==> config.mk <==
export PLATFORM = asap7
export DESIGN_NAME = sync_fifo_prog_flat
export DESIGN_NICKNAME = d
export VERILOG_FILES = /design/src/rtl/sync_fifo_prog_pkg.sv /design/src/rtl/sync_fifo_prog_if.sv /design/src/rtl/sync_fifo_prog_ram.sv /design/src/rtl/sync_fifo_prog.sv /design/src/flat_wrapper.sv
export SDC_FILE = /design/constraint.sdc
export NUM_CORES = 1
export LEC_CHECK = 0
export BUFFER_PORTS_ARGS = -buffer_cell BUFx4_ASAP7_75t_R
export CAP_MARGIN = 25
export CELL_PAD_IN_SITES_DETAIL_PLACEMENT = 0
export CELL_PAD_IN_SITES_GLOBAL_PLACEMENT = 1
export CORE_ASPECT_RATIO = 1.75
export CORE_MARGIN = 1
export CORE_UTILIZATION = 52
export CORNER = WC
export DETAILED_ROUTE_END_ITERATION = 16
export HOLD_SLACK_MARGIN = 12.0
export PLACE_DENSITY = 0.84
export SLEW_MARGIN = 20
export SYNTH_ARGS = -nofsm -noshare
export SYNTH_HDL_FRONTEND = slang
export SYNTH_HIERARCHICAL = 1
export SYNTH_MINIMUM_KEEP_SIZE = 0
export SYNTH_SLANG_ARGS = --single-unit
==> constraint.sdc <==
# times in ps, capacitances in fF
create_clock -name clk -period 995 [get_ports clk]
set_input_delay 298.5 -clock clk [delete_from_list [all_inputs] [get_ports clk]]
set_output_delay 298.5 -clock clk [all_outputs]
set_load 3 [all_outputs]
==> src/rtl/sync_fifo_prog_pkg.sv <==
// Shared types and helpers for the programmable synchronous FIFO.
package fifo_pkg;

  typedef enum logic [0:0] {
    FIFO_STD,
    FIFO_FWFT
  } fifo_mode_e;

  // Wraps by explicit compare so non-power-of-two depths work.
  function automatic int unsigned ptr_inc(int unsigned ptr, int unsigned depth);
    return (ptr == depth - 1) ? 0 : ptr + 1;
  endfunction

endpackage

==> src/rtl/sync_fifo_prog_if.sv <==
// Producer/consumer-facing signal bundle of the programmable FIFO.
interface sync_fifo_prog_if #(
  parameter int unsigned FIFO_WIDTH = 16,
  parameter int unsigned FIFO_DEPTH = 8,
  parameter int unsigned CNT_W      = $clog2(FIFO_DEPTH + 1)
);
  logic [FIFO_WIDTH-1:0] data_in;
  logic                  wr_en;
  logic                  rd_en;
  logic [CNT_W-1:0]      af_thresh;
  logic [CNT_W-1:0]      ae_thresh;
  logic                  clr_sticky;
  logic [FIFO_WIDTH-1:0] data_out;
  logic [CNT_W-1:0]      count;
  logic                  full;
  logic                  almostfull;
  logic                  empty;
  logic                  almostempty;
  logic                  wr_ack;
  logic                  overflow;
  logic                  underflow;
  logic                  ovf_sticky;
  logic                  udf_sticky;

  modport master (
    output data_in, wr_en, rd_en, af_thresh, ae_thresh, clr_sticky,
    input  data_out, count, full, almostfull, empty, almostempty,
    input  wr_ack, overflow, underflow, ovf_sticky, udf_sticky
  );

  modport slave (
    input  data_in, wr_en, rd_en, af_thresh, ae_thresh, clr_sticky,
    output data_out, count, full, almostfull, empty, almostempty,
    output wr_ack, overflow, underflow, ovf_sticky, udf_sticky
  );
endinterface

==> src/rtl/sync_fifo_prog_ram.sv <==
// Storage for the FIFO: one synchronous write port, one asynchronous read port, no reset.
module fifo_ram #(
  parameter int unsigned FIFO_WIDTH = 16,
  parameter int unsigned FIFO_DEPTH = 8,
  parameter int unsigned AddrW      = $clog2(FIFO_DEPTH)
) (
  input  logic                  clk_i,
  input  logic                  we_i,
  input  logic [AddrW-1:0]      waddr_i,
  input  logic [FIFO_WIDTH-1:0] wdata_i,
  input  logic [AddrW-1:0]      raddr_i,
  output logic [FIFO_WIDTH-1:0] rdata_o
);

  logic [FIFO_WIDTH-1:0] mem_q [FIFO_DEPTH];

  always_ff @(posedge clk_i) begin
    if (we_i) begin
      mem_q[waddr_i] <= wdata_i;
    end
  end

  assign rdata_o = mem_q[raddr_i];

endmodule

==> src/rtl/sync_fifo_prog.sv <==
// Parametrised synchronous FIFO with programmable thresholds, sticky errors and FWFT option.
module sync_fifo_prog
  import fifo_pkg::*;
#(
  parameter int unsigned FIFO_WIDTH = 16,
  parameter int unsigned FIFO_DEPTH = 8,
  parameter int unsigned FWFT       = 0,
  parameter int unsigned CNT_W      = $clog2(FIFO_DEPTH + 1)
) (
  input  logic           clk,
  input  logic           rst_n,
  sync_fifo_prog_if.slave bus
);

  localparam int unsigned PtrW = $clog2(FIFO_DEPTH);
  localparam fifo_mode_e  Mode = (FWFT != 0) ? FIFO_FWFT : FIFO_STD;

  logic [PtrW-1:0]       wr_ptr_q, wr_ptr_d, rd_ptr_q, rd_ptr_d;
  logic [CNT_W-1:0]      count_q, count_d;
  logic [FIFO_WIDTH-1:0] dout_q, dout_d;
  logic                  wr_ack_q, ovf_q, udf_q, ovf_sticky_q, udf_sticky_q;
  logic                  ovf_sticky_d, udf_sticky_d;
  logic                  full_w, empty_w, wr_accept, rd_accept, wr_reject, rd_reject;
  logic [FIFO_WIDTH-1:0] rdata;

  assign full_w  = (count_q == CNT_W'(FIFO_DEPTH));
  assign empty_w = (count_q == '0);

  // A write at full is only taken when a read frees the slot in the same cycle.
  assign rd_accept = bus.rd_en && !empty_w;
  assign wr_accept = bus.wr_en && (!full_w || rd_accept);
  assign wr_reject = bus.wr_en && !wr_accept;
  assign rd_reject = bus.rd_en && !rd_accept;

  always_comb begin
    wr_ptr_d = wr_accept ? PtrW'(ptr_inc(32'(wr_ptr_q), FIFO_DEPTH)) : wr_ptr_q;
    rd_ptr_d = rd_accept ? PtrW'(ptr_inc(32'(rd_ptr_q), FIFO_DEPTH)) : rd_ptr_q;
    count_d  = count_q;
    case ({wr_accept, rd_accept})
      2'b10:   count_d = count_q + CNT_W'(1);
      2'b01:   count_d = count_q - CNT_W'(1);
      default: count_d = count_q;
    endcase
    dout_d       = rd_accept ? rdata : dout_q;
    ovf_sticky_d = wr_reject ? 1'b1 : (bus.clr_sticky ? 1'b0 : ovf_sticky_q);
    udf_sticky_d = rd_reject ? 1'b1 : (bus.clr_sticky ? 1'b0 : udf_sticky_q);
  end

  always_ff @(posedge clk or negedge rst_n) begin
    if (!rst_n) begin
      wr_ptr_q     <= '0;
      rd_ptr_q     <= '0;
      count_q      <= '0;
      dout_q       <= '0;
      wr_ack_q     <= 1'b0;
      ovf_q        <= 1'b0;
      udf_q        <= 1'b0;
      ovf_sticky_q <= 1'b0;
      udf_sticky_q <= 1'b0;
    end else begin
      wr_ptr_q     <= wr_ptr_d;
      rd_ptr_q     <= rd_ptr_d;
      count_q      <= count_d;
      dout_q       <= dout_d;
      wr_ack_q     <= wr_accept;
      ovf_q        <= wr_reject;
      udf_q        <= rd_reject;
      ovf_sticky_q <= ovf_sticky_d;
      udf_sticky_q <= udf_sticky_d;
    end
  end

  fifo_ram #(
    .FIFO_WIDTH (FIFO_WIDTH),
    .FIFO_DEPTH (FIFO_DEPTH),
    .AddrW      (PtrW)
  ) u_ram (
    .clk_i   (clk),
    .we_i    (wr_accept),
    .waddr_i (wr_ptr_q),
    .wdata_i (bus.data_in),
    .raddr_i (rd_ptr_q),
    .rdata_o (rdata)
  );

  // FWFT exposes the head word directly; registered mode only updates on a pop.
  assign bus.data_out    = (Mode == FIFO_FWFT) ? (empty_w ? '0 : rdata) : dout_q;
  assign bus.count       = count_q;
  assign bus.full        = full_w;
  assign bus.empty       = empty_w;
  assign bus.almostfull  = (count_q >= bus.af_thresh);
  assign bus.almostempty = (count_q <= bus.ae_thresh);
  assign bus.wr_ack      = wr_ack_q;
  assign bus.overflow    = ovf_q;
  assign bus.underflow   = udf_q;
  assign bus.ovf_sticky  = ovf_sticky_q;
  assign bus.udf_sticky  = udf_sticky_q;

endmodule
==> src/flat_wrapper.sv <==
// flat-port wrapper written by rule: the top's interface ports become plain ports
module sync_fifo_prog_flat import fifo_pkg::*;
#(
  parameter int unsigned FIFO_WIDTH = 16,
  parameter int unsigned FIFO_DEPTH = 8,
  parameter int unsigned FWFT       = 0,
  parameter int unsigned CNT_W      = $clog2(FIFO_DEPTH + 1)
)
  (clk, rst_n, bus_data_in, bus_wr_en, bus_rd_en, bus_af_thresh, bus_ae_thresh, bus_clr_sticky, bus_data_out, bus_count, bus_full, bus_almostfull, bus_empty, bus_almostempty, bus_wr_ack, bus_overflow, bus_underflow, bus_ovf_sticky, bus_udf_sticky);
  sync_fifo_prog_if #(.FIFO_WIDTH(FIFO_WIDTH), .FIFO_DEPTH(FIFO_DEPTH), .CNT_W(CNT_W)) bus_i ();
  input  logic clk;
  input  logic rst_n;
  input wire logic [$bits(bus_i.data_in)-1:0] bus_data_in;
  input wire logic [$bits(bus_i.wr_en)-1:0] bus_wr_en;
  input wire logic [$bits(bus_i.rd_en)-1:0] bus_rd_en;
  input wire logic [$bits(bus_i.af_thresh)-1:0] bus_af_thresh;
  input wire logic [$bits(bus_i.ae_thresh)-1:0] bus_ae_thresh;
  input wire logic [$bits(bus_i.clr_sticky)-1:0] bus_clr_sticky;
  output wire logic [$bits(bus_i.data_out)-1:0] bus_data_out;
  output wire logic [$bits(bus_i.count)-1:0] bus_count;
  output wire logic [$bits(bus_i.full)-1:0] bus_full;
  output wire logic [$bits(bus_i.almostfull)-1:0] bus_almostfull;
  output wire logic [$bits(bus_i.empty)-1:0] bus_empty;
  output wire logic [$bits(bus_i.almostempty)-1:0] bus_almostempty;
  output wire logic [$bits(bus_i.wr_ack)-1:0] bus_wr_ack;
  output wire logic [$bits(bus_i.overflow)-1:0] bus_overflow;
  output wire logic [$bits(bus_i.underflow)-1:0] bus_underflow;
  output wire logic [$bits(bus_i.ovf_sticky)-1:0] bus_ovf_sticky;
  output wire logic [$bits(bus_i.udf_sticky)-1:0] bus_udf_sticky;
  assign bus_i.data_in = bus_data_in;
  assign bus_i.wr_en = bus_wr_en;
  assign bus_i.rd_en = bus_rd_en;
  assign bus_i.af_thresh = bus_af_thresh;
  assign bus_i.ae_thresh = bus_ae_thresh;
  assign bus_i.clr_sticky = bus_clr_sticky;
  assign bus_data_out = bus_i.data_out;
  assign bus_count = bus_i.count;
  assign bus_full = bus_i.full;
  assign bus_almostfull = bus_i.almostfull;
  assign bus_empty = bus_i.empty;
  assign bus_almostempty = bus_i.almostempty;
  assign bus_wr_ack = bus_i.wr_ack;
  assign bus_overflow = bus_i.overflow;
  assign bus_underflow = bus_i.underflow;
  assign bus_ovf_sticky = bus_i.ovf_sticky;
  assign bus_udf_sticky = bus_i.udf_sticky;
  sync_fifo_prog #(.FIFO_WIDTH(FIFO_WIDTH), .FIFO_DEPTH(FIFO_DEPTH), .FWFT(FWFT), .CNT_W(CNT_W)) u_core (.clk(clk), .rst_n(rst_n), .bus(bus_i));
endmodule
[Yosys cells after proc, flatten, opt, wreduce, memory -nomap -nowiden]
Memory sizes are Yosys's and may differ from the RTL's. A register that Yosys moved wholly into a read port is not among the register bits.
Cells that the tools add are included.
Storage, ports and cells
  register bits: 15
  bits in writable memories: 128
  bits of input ports: 29
  output and inout bits: 29
  word-level logic and storage cells: 42
  memories kept: 1
Memory list
  u_core.u_ram.mem_q: depth 8, width 16, read ports 1, clocked after memory_dff 1, wr ports 1, RTL line sync_fifo_prog_ram.sv:15  | logic [FIFO_WIDTH-1:0] mem_q [FIFO_DEPTH];
Cells by class
  $add $sub $neg: 4
  order comparisons: 2
  eq/ne operators: 5
  muxes and demuxes: 8
  reduce and logical (&&, ||, !) cells: 14
Operators with widths (number)
  one-hot mux 4 bit (2 select lines): 1
  adder 3 x 1 -> 3 bit (second input constant): 2
  equality test 3 bit (second input constant): 2
  2-to-1 mux 3 bit: 2
  nonzero test 2 bit: 3
  logical NOT 1 bit: 5
  2-to-1 mux 1 bit: 5
  adder 4 x 1 -> 4 bit (second input constant): 1
  equality test 4 bit (second input constant): 1
  greater-or-equal comparator 4 bit: 1
  less-or-equal comparator 4 bit: 1
  logical AND 1 bit: 4
  logical NOT 4 bit: 1
  subtractor 4 x 1 -> 4 bit (second input constant): 1
  equality test 2 x 1 -> 1 bit (second input constant): 1
  equality test 2 bit (second input constant): 1
  logical OR 1 bit: 1

[Longest topological paths before layout]
Gate-level depths: netlist (run 1).
  word-level depth: 8
  mapped depth: 12
  mapped depth without buffers: 8

[Cells and area by module]
The synthesis (run 1) kept the hierarchy.
By module, submodules not included
  fifo_ram: times used 1, cells each 652, area an instance 84.156 sq um
  sync_fifo_prog: times used 1, cells each 163, area an instance 23.663 sq um

[Worst setup path before layout (run 1)]
Ideal clock, no wire load.
  kind: input -> output
  start point: input bus_ae_thresh[0]
  end point: output bus_almostempty
  data arrival time: 464.5 ps
  data required time: 696.5 ps
  setup slack: 232.0 ps
  stages on the path: 4
  path buffers: 0
  cell sequence: OR2x2 -> MAJx2 -> MAJx2 -> MAJx2
On the way
  longest elaborated chain between the ends: 1
RTL lines
  start: declaration: RTL line flat_wrapper.sv:17  | input wire logic [$bits(bus_i.ae_thresh)-1:0] bus_ae_thresh;
  less-or-equal comparator 4 bit: RTL line sync_fifo_prog.sv:92  | assign bus.almostempty = (count_q <= bus.ae_thresh);
  end: declaration: RTL line flat_wrapper.sv:24  | output wire logic [$bits(bus_i.almostempty)-1:0] bus_almostempty;
Every way passes these cells.

[Worst setup path after layout (run 1)]
Ends and elaborated chain as after synthesis.

==> results of run 1 <==
==> power by group <==
group          switching, mW  total, mW  internal [mW]
logic                  0.164      0.362          0.198
registers             0.0573      0.341          0.283
clock network         0.0540      0.137         0.0834
==> cell families after synthesis <==
kind of cell / share of synthesized area
other cells: 0.0004057
xor+xnor: 0.01204
simple gates: 0.2223
compound gates: 0.2031
buf+inv: 0.09899
flops: 0.4552
fa+ha+maj: 0.007978
==> per-layer routing <==
| metal | global-route usage | part of all wire |
|---|---|---|
| M6 | 0 | 0 |
| M5 | 0.02836 | 0.029 |
| M4 | 0.01983 | 0.050 |
| M3 | 0.2166 | 0.56 |
| M7 | 0 | 0 |
| M2 | 0.1859 | 0.36 |
==> stage by stage <==
step                      hold WS (ps)  utilization  std cells
after global routing             100.6       0.5935       1040
after CTS                        98.31       0.5795       1024
after detailed placement         97.28       0.5528        993
final                            98.44       0.5935       1040
after global placement           97.43       0.5528        993
after floorplan                  95.05            -        845
==> registers in the layout (all words and copies together), names as in the netlist <==
signal	cells
u_core/bus.udf_sticky	1
u_core/bus.wr_ack	1
u_core/bus.count	4
u_core/bus.overflow	1
u_core/bus.data_out	16
u_core/u_ram/mem_q	128
u_core/wr_ptr_q	3
u_core/rd_ptr_q	3
u_core/bus.underflow	1
u_core/bus.ovf_sticky	1
==> area by class of cell <==
class | instances | area (um^2)
Inverter | 106 | 4.695
Clock buffer | 26 | 5.045
Tie cell | 31 | 1.356
Tap cell | 140 | 4.082
Fill cell | 1091 | 83.40
Timing Repair Buffer | 77 | 9.025
Sequential cell | 159 | 49.08
Clock inverter | 5 | 0.4374
Multi-Input combinational cell | 496 | 48.03
==> worst max-delay path by stage <==
stage / from / end / slack, ps / depth (start not counted)
finish: bus_ae_thresh[0] / bus_almostempty / 152 / 6
CTS: bus_ae_thresh[0] / bus_almostempty / 152 / 6
global placement: bus_ae_thresh[0] / bus_almostempty / 154 / 6
global route: bus_ae_thresh[0] / bus_almostempty / 149 / 6
floorplan: bus_ae_thresh[0] / bus_almostempty / 232 / 4
detailed placement: bus_ae_thresh[0] / bus_almostempty / 152 / 6
==> critical path: cells and delay by family <==
kind	cells	cell delay [ps]
and+or+nand+nor	1	36
adders and majority gates	3	130
buffers and inverters	2	79
==> cell usage in the layout (no fill, tap or decap), types with 2 or more instances in the layout <==
cell / synthesis / final
BUFx6f: 13 / 7
BUFx4f: 5 / 3
XNOR2x2: 6 / 6
AND2x2: 3 / 3
AO21x1: 98 / 98
OR3x1: 5 / 5
OA21x2: 49 / 49
BUFx2: 15 / 3
NOR2x1: 99 / 99
AND3x1: 3 / 3
AND3x2: 2 / 2
DFFHQNx1: 128 / 128
TIEHIx1: 1 / 31
OR4x2: 2 / 2
BUFx4: 0 / 58
AND4x1: 6 / 6
OAI21x1: 4 / 4
OR2x2: 2 / 2
AND2x4: 2 / 2
MAJx2: 5 / 5
NOR2x2: 2 / 2
BUFx10: 0 / 29
INVx1: 105 / 104
INVx3: 0 / 3
DFFASRHQNx1: 31 / 31
OR4x1: 19 / 19
OA211x2: 65 / 65
NAND2x1: 114 / 114
AND4x2: 3 / 3
==> metrics.cfg, run 1 <==
[status]
outcome=completed

[grt]
grt_max_degree=63
grt_pass1_vias=6378
grtUsageTotal=0.09373
grt.overflow.total=0
grt_pass1_wl_um=3184

[sta]
setup_tns_ps=0
clock-skew-final_ps=7.932
fin_ws_ps=152.5
rsz0062_at_grt=no
finalCriticalPeriod_ps=842.5
maxSlewViolCount=0
fmax_mhz=1187
hold_viol=0
finalSetupViolations=0
timing.final.crit_share=0.8467
tightest_slew_ps=224.5
max_slew_margin=0.2986

[drt]
wl_per_cell_um=1.923
m4WireLength_um=99
via_per_inst=6.496
drt_first_pass_iters=4
m3_length_um=1116
wl_um=2000
vias=6756
drc=0
m2_length_um=726
final_antenna_net_count=0
drt_iter0_drc=117

[setup_path]
cp_max_fo=1
crit_path_frequent_cell=MAJx2
crit_chain=BUFx4 > OR2x2 > MAJx2 > MAJx2 > MAJx2 > BUFx4
r2r_setup_slack_ps=379
required_ps=697
reg2reg_to=u_core/u_ram/mem_q[4][6]$_DFFE_PP_
start_kind=primary input
max_stage_delay_ps=45
crit_arrival_ps=544
worst-r2r-cell-count=9
r2r_start=u_core/bus.count[1]$_DFFE_PN0P_
slowest_stage=BUFx4
critPathKind=primary input to output port
end_kind=output port

[power]
cellPowerDensity_mw_per_mm2=6903
ir_worst_vdd_mv=2.739
p_leak_nw=1355
p_total_uw=840.4

[clock_tree]
cts_resized=0
clkTransAtPathRegs_ps=23
clk_latency_ps=124
cts_tree=built
cts_buffers=17
clockBufferDepth=2
htreeDepth=4
cts_hold_buffers=0
cts.sinks=159
cts_root_buf=BUFx4
cts_setup_buffers=0

[worst_hold_path]
min_from=u_core/u_ram/mem_q[4][5]$_DFFE_PP_
hold_path_end=u_core/u_ram/mem_q[4][5]$_DFFE_PP_
min_path_type=register to register
whs_path_depth=2

[floorplanning]
rows=70
initial_core_util=0.5256
dieHeight_um=21.05
dieArea_um2=271.2
ios=58
design.core.area_um2=205.1
dieWidth_um=12.88

[placed_design]
dpl_cell_area_um2=113.4
io_buffer_count=57
hpwl_um=1294
preCtsSetupSlack_ps=152.1
place.gp.congestion=0.5394

[synth]
post-synth-top-count-cell=DFFHQNx1
yosysTopAreaCellShare=0.3462
yosys-top-cells-count=DFFHQNx1, NAND2x1, INVx1
yosys.area.top_type=DFFHQNx1
ys_types=36
async_reset_ff_frac=0.1950
synth-seq-cells=159
ys.warnings.count=34
ys.flop_type=DFFHQNx1
netlist_instances=815
syn_area_um2=107.8
postSynthAreaPerCell_um2=0.1323
synthTopCellsByArea=DFFHQNx1, DFFASRHQNx1, NAND2x1, NOR2x1, AO21x1
ys_seq_area_frac=0.4552

[cells_and_area]
drive_above_1_share=0.2811
final_cell_area_um2=121.7
antennaDiodeCount=0
layout.nets=918
syn_to_final_growth_pct=12.91

[job]
maxCapViolCount=0

No activity file was read; power rests on OpenSTA's default activity.
==> run 2: changes to the inputs <==
CORE_UTILIZATION = 44   (was 52)
PLACE_DENSITY = 0.76   (was 0.84)
clock period = 760 ps   (was 995 ps; I/O delays follow)
==> metrics.cfg, run 2 (synthesized netlist as in run 1, its figures left out) <==
[status]
outcome=completed  ; unchanged

[drt]
vias=6586  ; was 6756
wl_um=2027  ; was 2000 um
m2_length_um=765  ; was 726 um
wl_per_cell_um=1.938  ; was 1.923 um
m3_length_um=1119  ; was 1116 um
m4WireLength_um=98  ; was 99 um
top_layer_used=M5  ; unchanged
via_per_inst=6.296  ; was 6.496
drt_first_pass_iters=4  ; unchanged
final_antenna_net_count=0  ; unchanged
drc=0  ; unchanged
drt_iter0_drc=116  ; was 117

[floorplanning]
design.core.area_um2=241.6  ; was 205.1 um^2
dieHeight_um=22.71  ; was 21.05 um
dieWidth_um=13.83  ; was 12.88 um
initial_core_util=0.4463  ; was 0.5256
ios=58  ; unchanged
dieArea_um2=314.1  ; was 271.2 um^2
rows=76  ; was 70

[cells_and_area]
layout.nets=911  ; was 918
largest_register_ff_count=128  ; unchanged
final_cell_area_um2=120.5  ; was 121.7 um^2
nFillCells=1276  ; was 1091
antennaDiodeCount=0  ; unchanged
regArea_um2=49.08  ; unchanged
syn_to_final_growth_pct=11.75  ; was 12.91%
multiInputGateArea_um2=48.03  ; unchanged
final_core_util=0.4988  ; was 0.5935
regMostFlops=u_core/u_ram/mem_q  ; unchanged
layout_commonest_cell=DFFHQNx1  ; unchanged
layout_common_cells=DFFHQNx1, NAND2x1, INVx1  ; unchanged
drive_above_1_share=0.2763  ; was 0.2811

[sta]
clock-skew-final_ps=7.519  ; was 7.932 ps
fin_ws_ps=38.76  ; was 152.5 ps
tightest_slew_ps=213.4  ; was 224.5 ps
fmax_mhz=1386
finalCriticalPeriod_ps=721.2
rsz0062_at_grt=no  ; unchanged
maxSlewViolCount=0  ; unchanged
setup_tns_ps=0  ; unchanged
max_slew_margin=0.3331  ; was 0.2986
hold_viol=0  ; unchanged
finalSetupViolations=0  ; unchanged
timing.final.crit_share=0.9490

[clock_tree]
clockBufferDepth=2  ; unchanged
htreeDepth=4  ; unchanged
cts_resized=0  ; unchanged
clk_latency_ps=126  ; was 124 ps
cts.sinks=159  ; unchanged
cts_buffers=17  ; unchanged
cts_hold_buffers=0  ; unchanged
cts_root_buf=BUFx4  ; unchanged
cts_setup_buffers=0  ; unchanged
cts_tree=built  ; unchanged
clkTransAtPathRegs_ps=23  ; about the same

[setup_path]
required_ps=532  ; was 697 ps
crit_chain=OR2x2 > MAJx2 > MAJx2 > MAJx2 > BUFx4  ; was BUFx4 > OR2x2 > MAJx2 > MAJx2 > MAJx2 > BUFx4
cp_max_fo=9  ; was 1
start_kind=register  ; was primary input
crit_arrival_ps=493  ; was 544 ps
critPathKind=register to output port  ; was primary input to output port
critical-path-top-delay-family=flip-flops  ; was adder cells
worst-path-buf-inv=1  ; was 2
crit_path_frequent_cell=MAJx2  ; unchanged
crit_start=u_core/bus.count[0]$_DFFE_PN0P_  ; was bus_ae_thresh[0]
slowest_stage=DFFASRHQNx1  ; was BUFx4
r2r_start=u_core/rd_ptr_q[1]$_DFFE_PN0P_  ; was u_core/bus.count[1]$_DFFE_PN0P_
max_stage_delay_ps=140  ; was 45 ps
end_kind=output port  ; unchanged

[power]
cellPowerDensity_mw_per_mm2=9071  ; was 6903 mW/mm^2
p_leak_nw=1289  ; was 1355 nW
ir_worst_vdd_mv=1.985  ; was 2.739 mV

[grt]
grt_pass1_wl_um=3153  ; was 3184 um
grt_pass1_vias=6258  ; was 6378
grt_max_degree=56  ; was 63
grt.overflow.total=0  ; unchanged
grtUsageTotal=0.08146  ; was 0.09373

[worst_hold_path]
min_from=u_core/u_ram/mem_q[4][5]$_DFFE_PP_  ; unchanged
min_path_type=register to register  ; unchanged

[placed_design]
dpl_cell_area_um2=114.9  ; was 113.4 um^2
place.gp.congestion=0.5231  ; was 0.5394
preCtsSetupSlack_ps=60.97  ; was 152.1 ps
hpwl_um=1327  ; was 1294 um
io_buffer_count=57  ; unchanged

[job]
maxCapViolCount=0  ; unchanged

## run 2: changes by cell type in the layout (fill, tap and decap cells not counted), sizes merged
cell / previous run / this run
BUF: 103 / 95
INV: 111 / 113
## run 2: final cells by class
type,count,area share
flip-flops and latches,159,0.4073
multi-input cells,496,0.3986
repair buffers,70,0.06075
clock buffers,25,0.04211
inverters,106,0.03896
well taps,152,0.03679
tie cells,31,0.01125
clock inverters,7,0.004235
## run 2: per-layer routing
metal	global-route usage	up-vias
M1	-	2758
M2	0.1580	3595
M3	0.1903	194
M4	0.02049	39
M5	0.02337	0
M6	0	0
M7	0	-
## run 2: worst paths after layout
kind	cells past startpoint	end	slack [ps]
min in group asynchronous	1	u_core/bus.data_out[3]$_DFFE_PN0P_	122
max in group asynchronous	1	u_core/bus.data_out[14]$_DFFE_PN0P_	592
worst min register to register	2	u_core/u_ram/mem_q[4][5]$_DFFE_PP_	98
worst max-delay path	5	bus_almostempty	39
worst max register to register	6	u_core/bus.data_out[8]$_DFFE_PN0P_	187
worst min-delay path	2	u_core/u_ram/mem_q[4][5]$_DFFE_PP_	98
## run 2: power breakdown
group | internal, mW | leakage (nW) | total (mW) | switching (mW)
Combinational | 0.251 | 702 | 0.464 | 0.212
Sequential | 0.370 | 475 | 0.445 | 0.0740
Clock | 0.111 | 112 | 0.184 | 0.0728
Total | 0.733 | 1290 | 1.09 | 0.359
## run 2: metrics by stage
| step | hold slack (ps) | cells | total power, mW |
|---|---|---|---|
| after floorplan | 95.05 | 845 | 0.8654 |
| after global placement | 97.47 | 1014 | 0.9146 |
| after detailed placement | 97.08 | 1014 | 0.9168 |
| after CTS | 98.13 | 1046 | 1.100 |
| after global routing | 101.4 | 1046 | 1.134 |
| final | 97.91 | 1046 | 1.093 |
## run 2: tightest hold or removal path: stages, from the launching register on
cell	delay [ps]
DFFHQNx1	79
NAND2x1	16
OA21x2	24
==> run 3: changes to the inputs <==
PLACE_DENSITY = not set   (was 0.76)
PLACE_DENSITY_LB_ADDON = 0.1   (was not set)
==> metrics.cfg, run 3 (synthesized netlist as in run 1, its figures left out) <==
[status]
outcome=completed  ; unchanged

[placed_design]
dp_cells=1015  ; was 1014
dpl_cell_area_um2=114.9  ; about the same
preCtsSetupSlack_ps=60.05  ; was 60.97 ps
io_buffer_count=57  ; unchanged
hpwl_um=1431  ; was 1327 um
place.gp.congestion=0.5628  ; was 0.5231

[cells_and_area]
final_cell_area_um2=120.3  ; was 120.5 um^2
antennaDiodeCount=0  ; unchanged
final_core_util=0.4979  ; was 0.4988
fin_cells=1047  ; was 1046
largest_register_ff_count=128  ; unchanged
regArea_um2=49.08  ; unchanged
layout_common_cells=DFFHQNx1, NAND2x1, INVx1  ; unchanged
syn_to_final_growth_pct=11.56  ; was 11.75%
nFillCells=1253  ; was 1276
layout_commonest_cell=DFFHQNx1  ; unchanged
multiInputGateArea_um2=48.03  ; unchanged
layout.nets=912  ; was 911
drive_above_1_share=0.2760  ; was 0.2763
regMostFlops=u_core/u_ram/mem_q  ; unchanged

[sta]
tightest_slew_ps=234.0  ; was 213.4 ps
hold_viol=0  ; unchanged
max_slew_margin=0.2689  ; was 0.3331
fmax_mhz=1391  ; was 1386 MHz
maxSlewViolCount=0  ; unchanged
setup_tns_ps=0  ; unchanged
rsz0062_at_grt=no  ; unchanged
fin_ws_ps=41.32  ; was 38.76 ps
worst_hold_slack_ps=97.46  ; was 97.91 ps
finalCriticalPeriod_ps=718.7  ; was 721.2 ps
clock-skew-final_ps=9.076  ; was 7.519 ps
timing.final.crit_share=0.9456  ; was 0.9490
finalSetupViolations=0  ; unchanged

[floorplanning]
rows=76  ; unchanged
initial_core_util=0.4463  ; unchanged
dieArea_um2=314.1  ; unchanged
ios=58  ; unchanged
design.core.area_um2=241.6  ; unchanged
dieHeight_um=22.71  ; unchanged
dieWidth_um=13.83  ; unchanged

[worst_hold_path]
whs_path_depth=2  ; unchanged
min_path_type=register to register  ; unchanged
min_from=u_core/u_ram/mem_q[4][6]$_DFFE_PP_  ; was u_core/u_ram/mem_q[4][5]$_DFFE_PP_
hold_path_end=u_core/u_ram/mem_q[4][6]$_DFFE_PP_  ; was u_core/u_ram/mem_q[4][5]$_DFFE_PP_

[drt]
m2_length_um=810  ; was 765 um
drt_first_pass_iters=3  ; was 4
vias=6739  ; was 6586
drt_iter0_drc=122  ; was 116
wl_um=2098  ; was 2027 um
drc=0  ; unchanged
wl_per_cell_um=2.004  ; was 1.938 um
via_per_inst=6.436  ; was 6.296
m3_length_um=1139  ; was 1119 um
final_antenna_net_count=0  ; unchanged
m4WireLength_um=93  ; was 98 um

[clock_tree]
clockBufferDepth=2  ; unchanged
cts_tree=built  ; unchanged
clk_latency_ps=126  ; about the same
cts_setup_buffers=0  ; unchanged
cts_hold_buffers=0  ; unchanged
cts_buffers=17  ; unchanged
clkTransAtPathRegs_ps=23  ; about the same
htreeDepth=4  ; unchanged
cts_root_buf=BUFx4  ; unchanged
cts_resized=0  ; unchanged
cts.sinks=159  ; unchanged

[setup_path]
r2r_setup_slack_ps=173  ; was 187 ps
start_kind=register  ; unchanged
crit_arrival_ps=491  ; was 493 ps
crit_start=u_core/bus.count[0]$_DFFE_PN0P_  ; unchanged
reg2reg_to=u_core/u_ram/mem_q[4][15]$_DFFE_PP_  ; was u_core/bus.data_out[8]$_DFFE_PN0P_
required_ps=532  ; about the same
worst-r2r-cell-count=7  ; was 6
critPathKind=register to output port  ; unchanged
cp_max_fo=9  ; unchanged
end_kind=output port  ; unchanged
r2r_start=u_core/bus.count[0]$_DFFE_PN0P_  ; was u_core/rd_ptr_q[1]$_DFFE_PN0P_

[grt]
grt_max_degree=45  ; was 56
grt_pass1_wl_um=3297  ; was 3153 um
grt.overflow.total=0  ; unchanged
grt_pass1_vias=6441  ; was 6258
grtUsageTotal=0.08491  ; was 0.08146

[power]
ir_worst_vdd_mv=2.183  ; was 1.985 mV
p_leak_nw=1284  ; was 1289 nW
p_total_mw=1.092  ; was 1.093 mW
cellPowerDensity_mw_per_mm2=9079  ; was 9071 mW/mm^2

[job]
maxCapViolCount=0  ; unchanged

[run 3: per-layer routing]
layer / GRT usage / part of all wire / vias to the layer above
M1: - / - / 2759
M2: 0.1687 / 0.39 / 3719
M3: 0.1933 / 0.54 / 219
M4: 0.02174 / 0.044 / 42
M5: 0.02612 / 0.026 / 0
M6: 0 / 0 / 0
M7: 0 / 0 / -
[run 3: final cells by class]
class / count / share of cell area
Inverter: 106 / 0.03903
Tap cell: 152 / 0.03685
Tie cell: 31 / 0.01127
Clock inverter: 7 / 0.004485
Timing Repair Buffer: 71 / 0.06121
Clock buffer: 25 / 0.03988
Multi-Input combinational cell: 496 / 0.3993
Sequential cell: 159 / 0.4080
[run 3: how the worst max path moves through the flow]
stage | depth (start not counted) | endpoint | slack [ps]
after floorplan | 11 | u_core/bus.count[2]$_DFFE_PN0P_ | 88
after global placement | 6 | bus_almostempty | 60
after detailed placement | 6 | bus_almostempty | 60
after CTS | 5 | bus_almostempty | 35
after global routing | 5 | bus_almostempty | 24
final | 5 | bus_almostempty | 41
[run 3: power by group]
group          switching, mW  leakage (nW)  total [mW]  internal [mW]
registers             0.0750           475       0.446          0.370
logic                  0.217           703       0.469          0.252
clock network         0.0726           106       0.177          0.105
total                  0.364          1280        1.09          0.726
[run 3: worst max-delay path, stage by stage, from the launching register on]
cell and delay [ps]:
DFFASRHQNx1 140, OR2x2 53, MAJx2 43, MAJx2 44, MAJx2 42, BUFx4 45
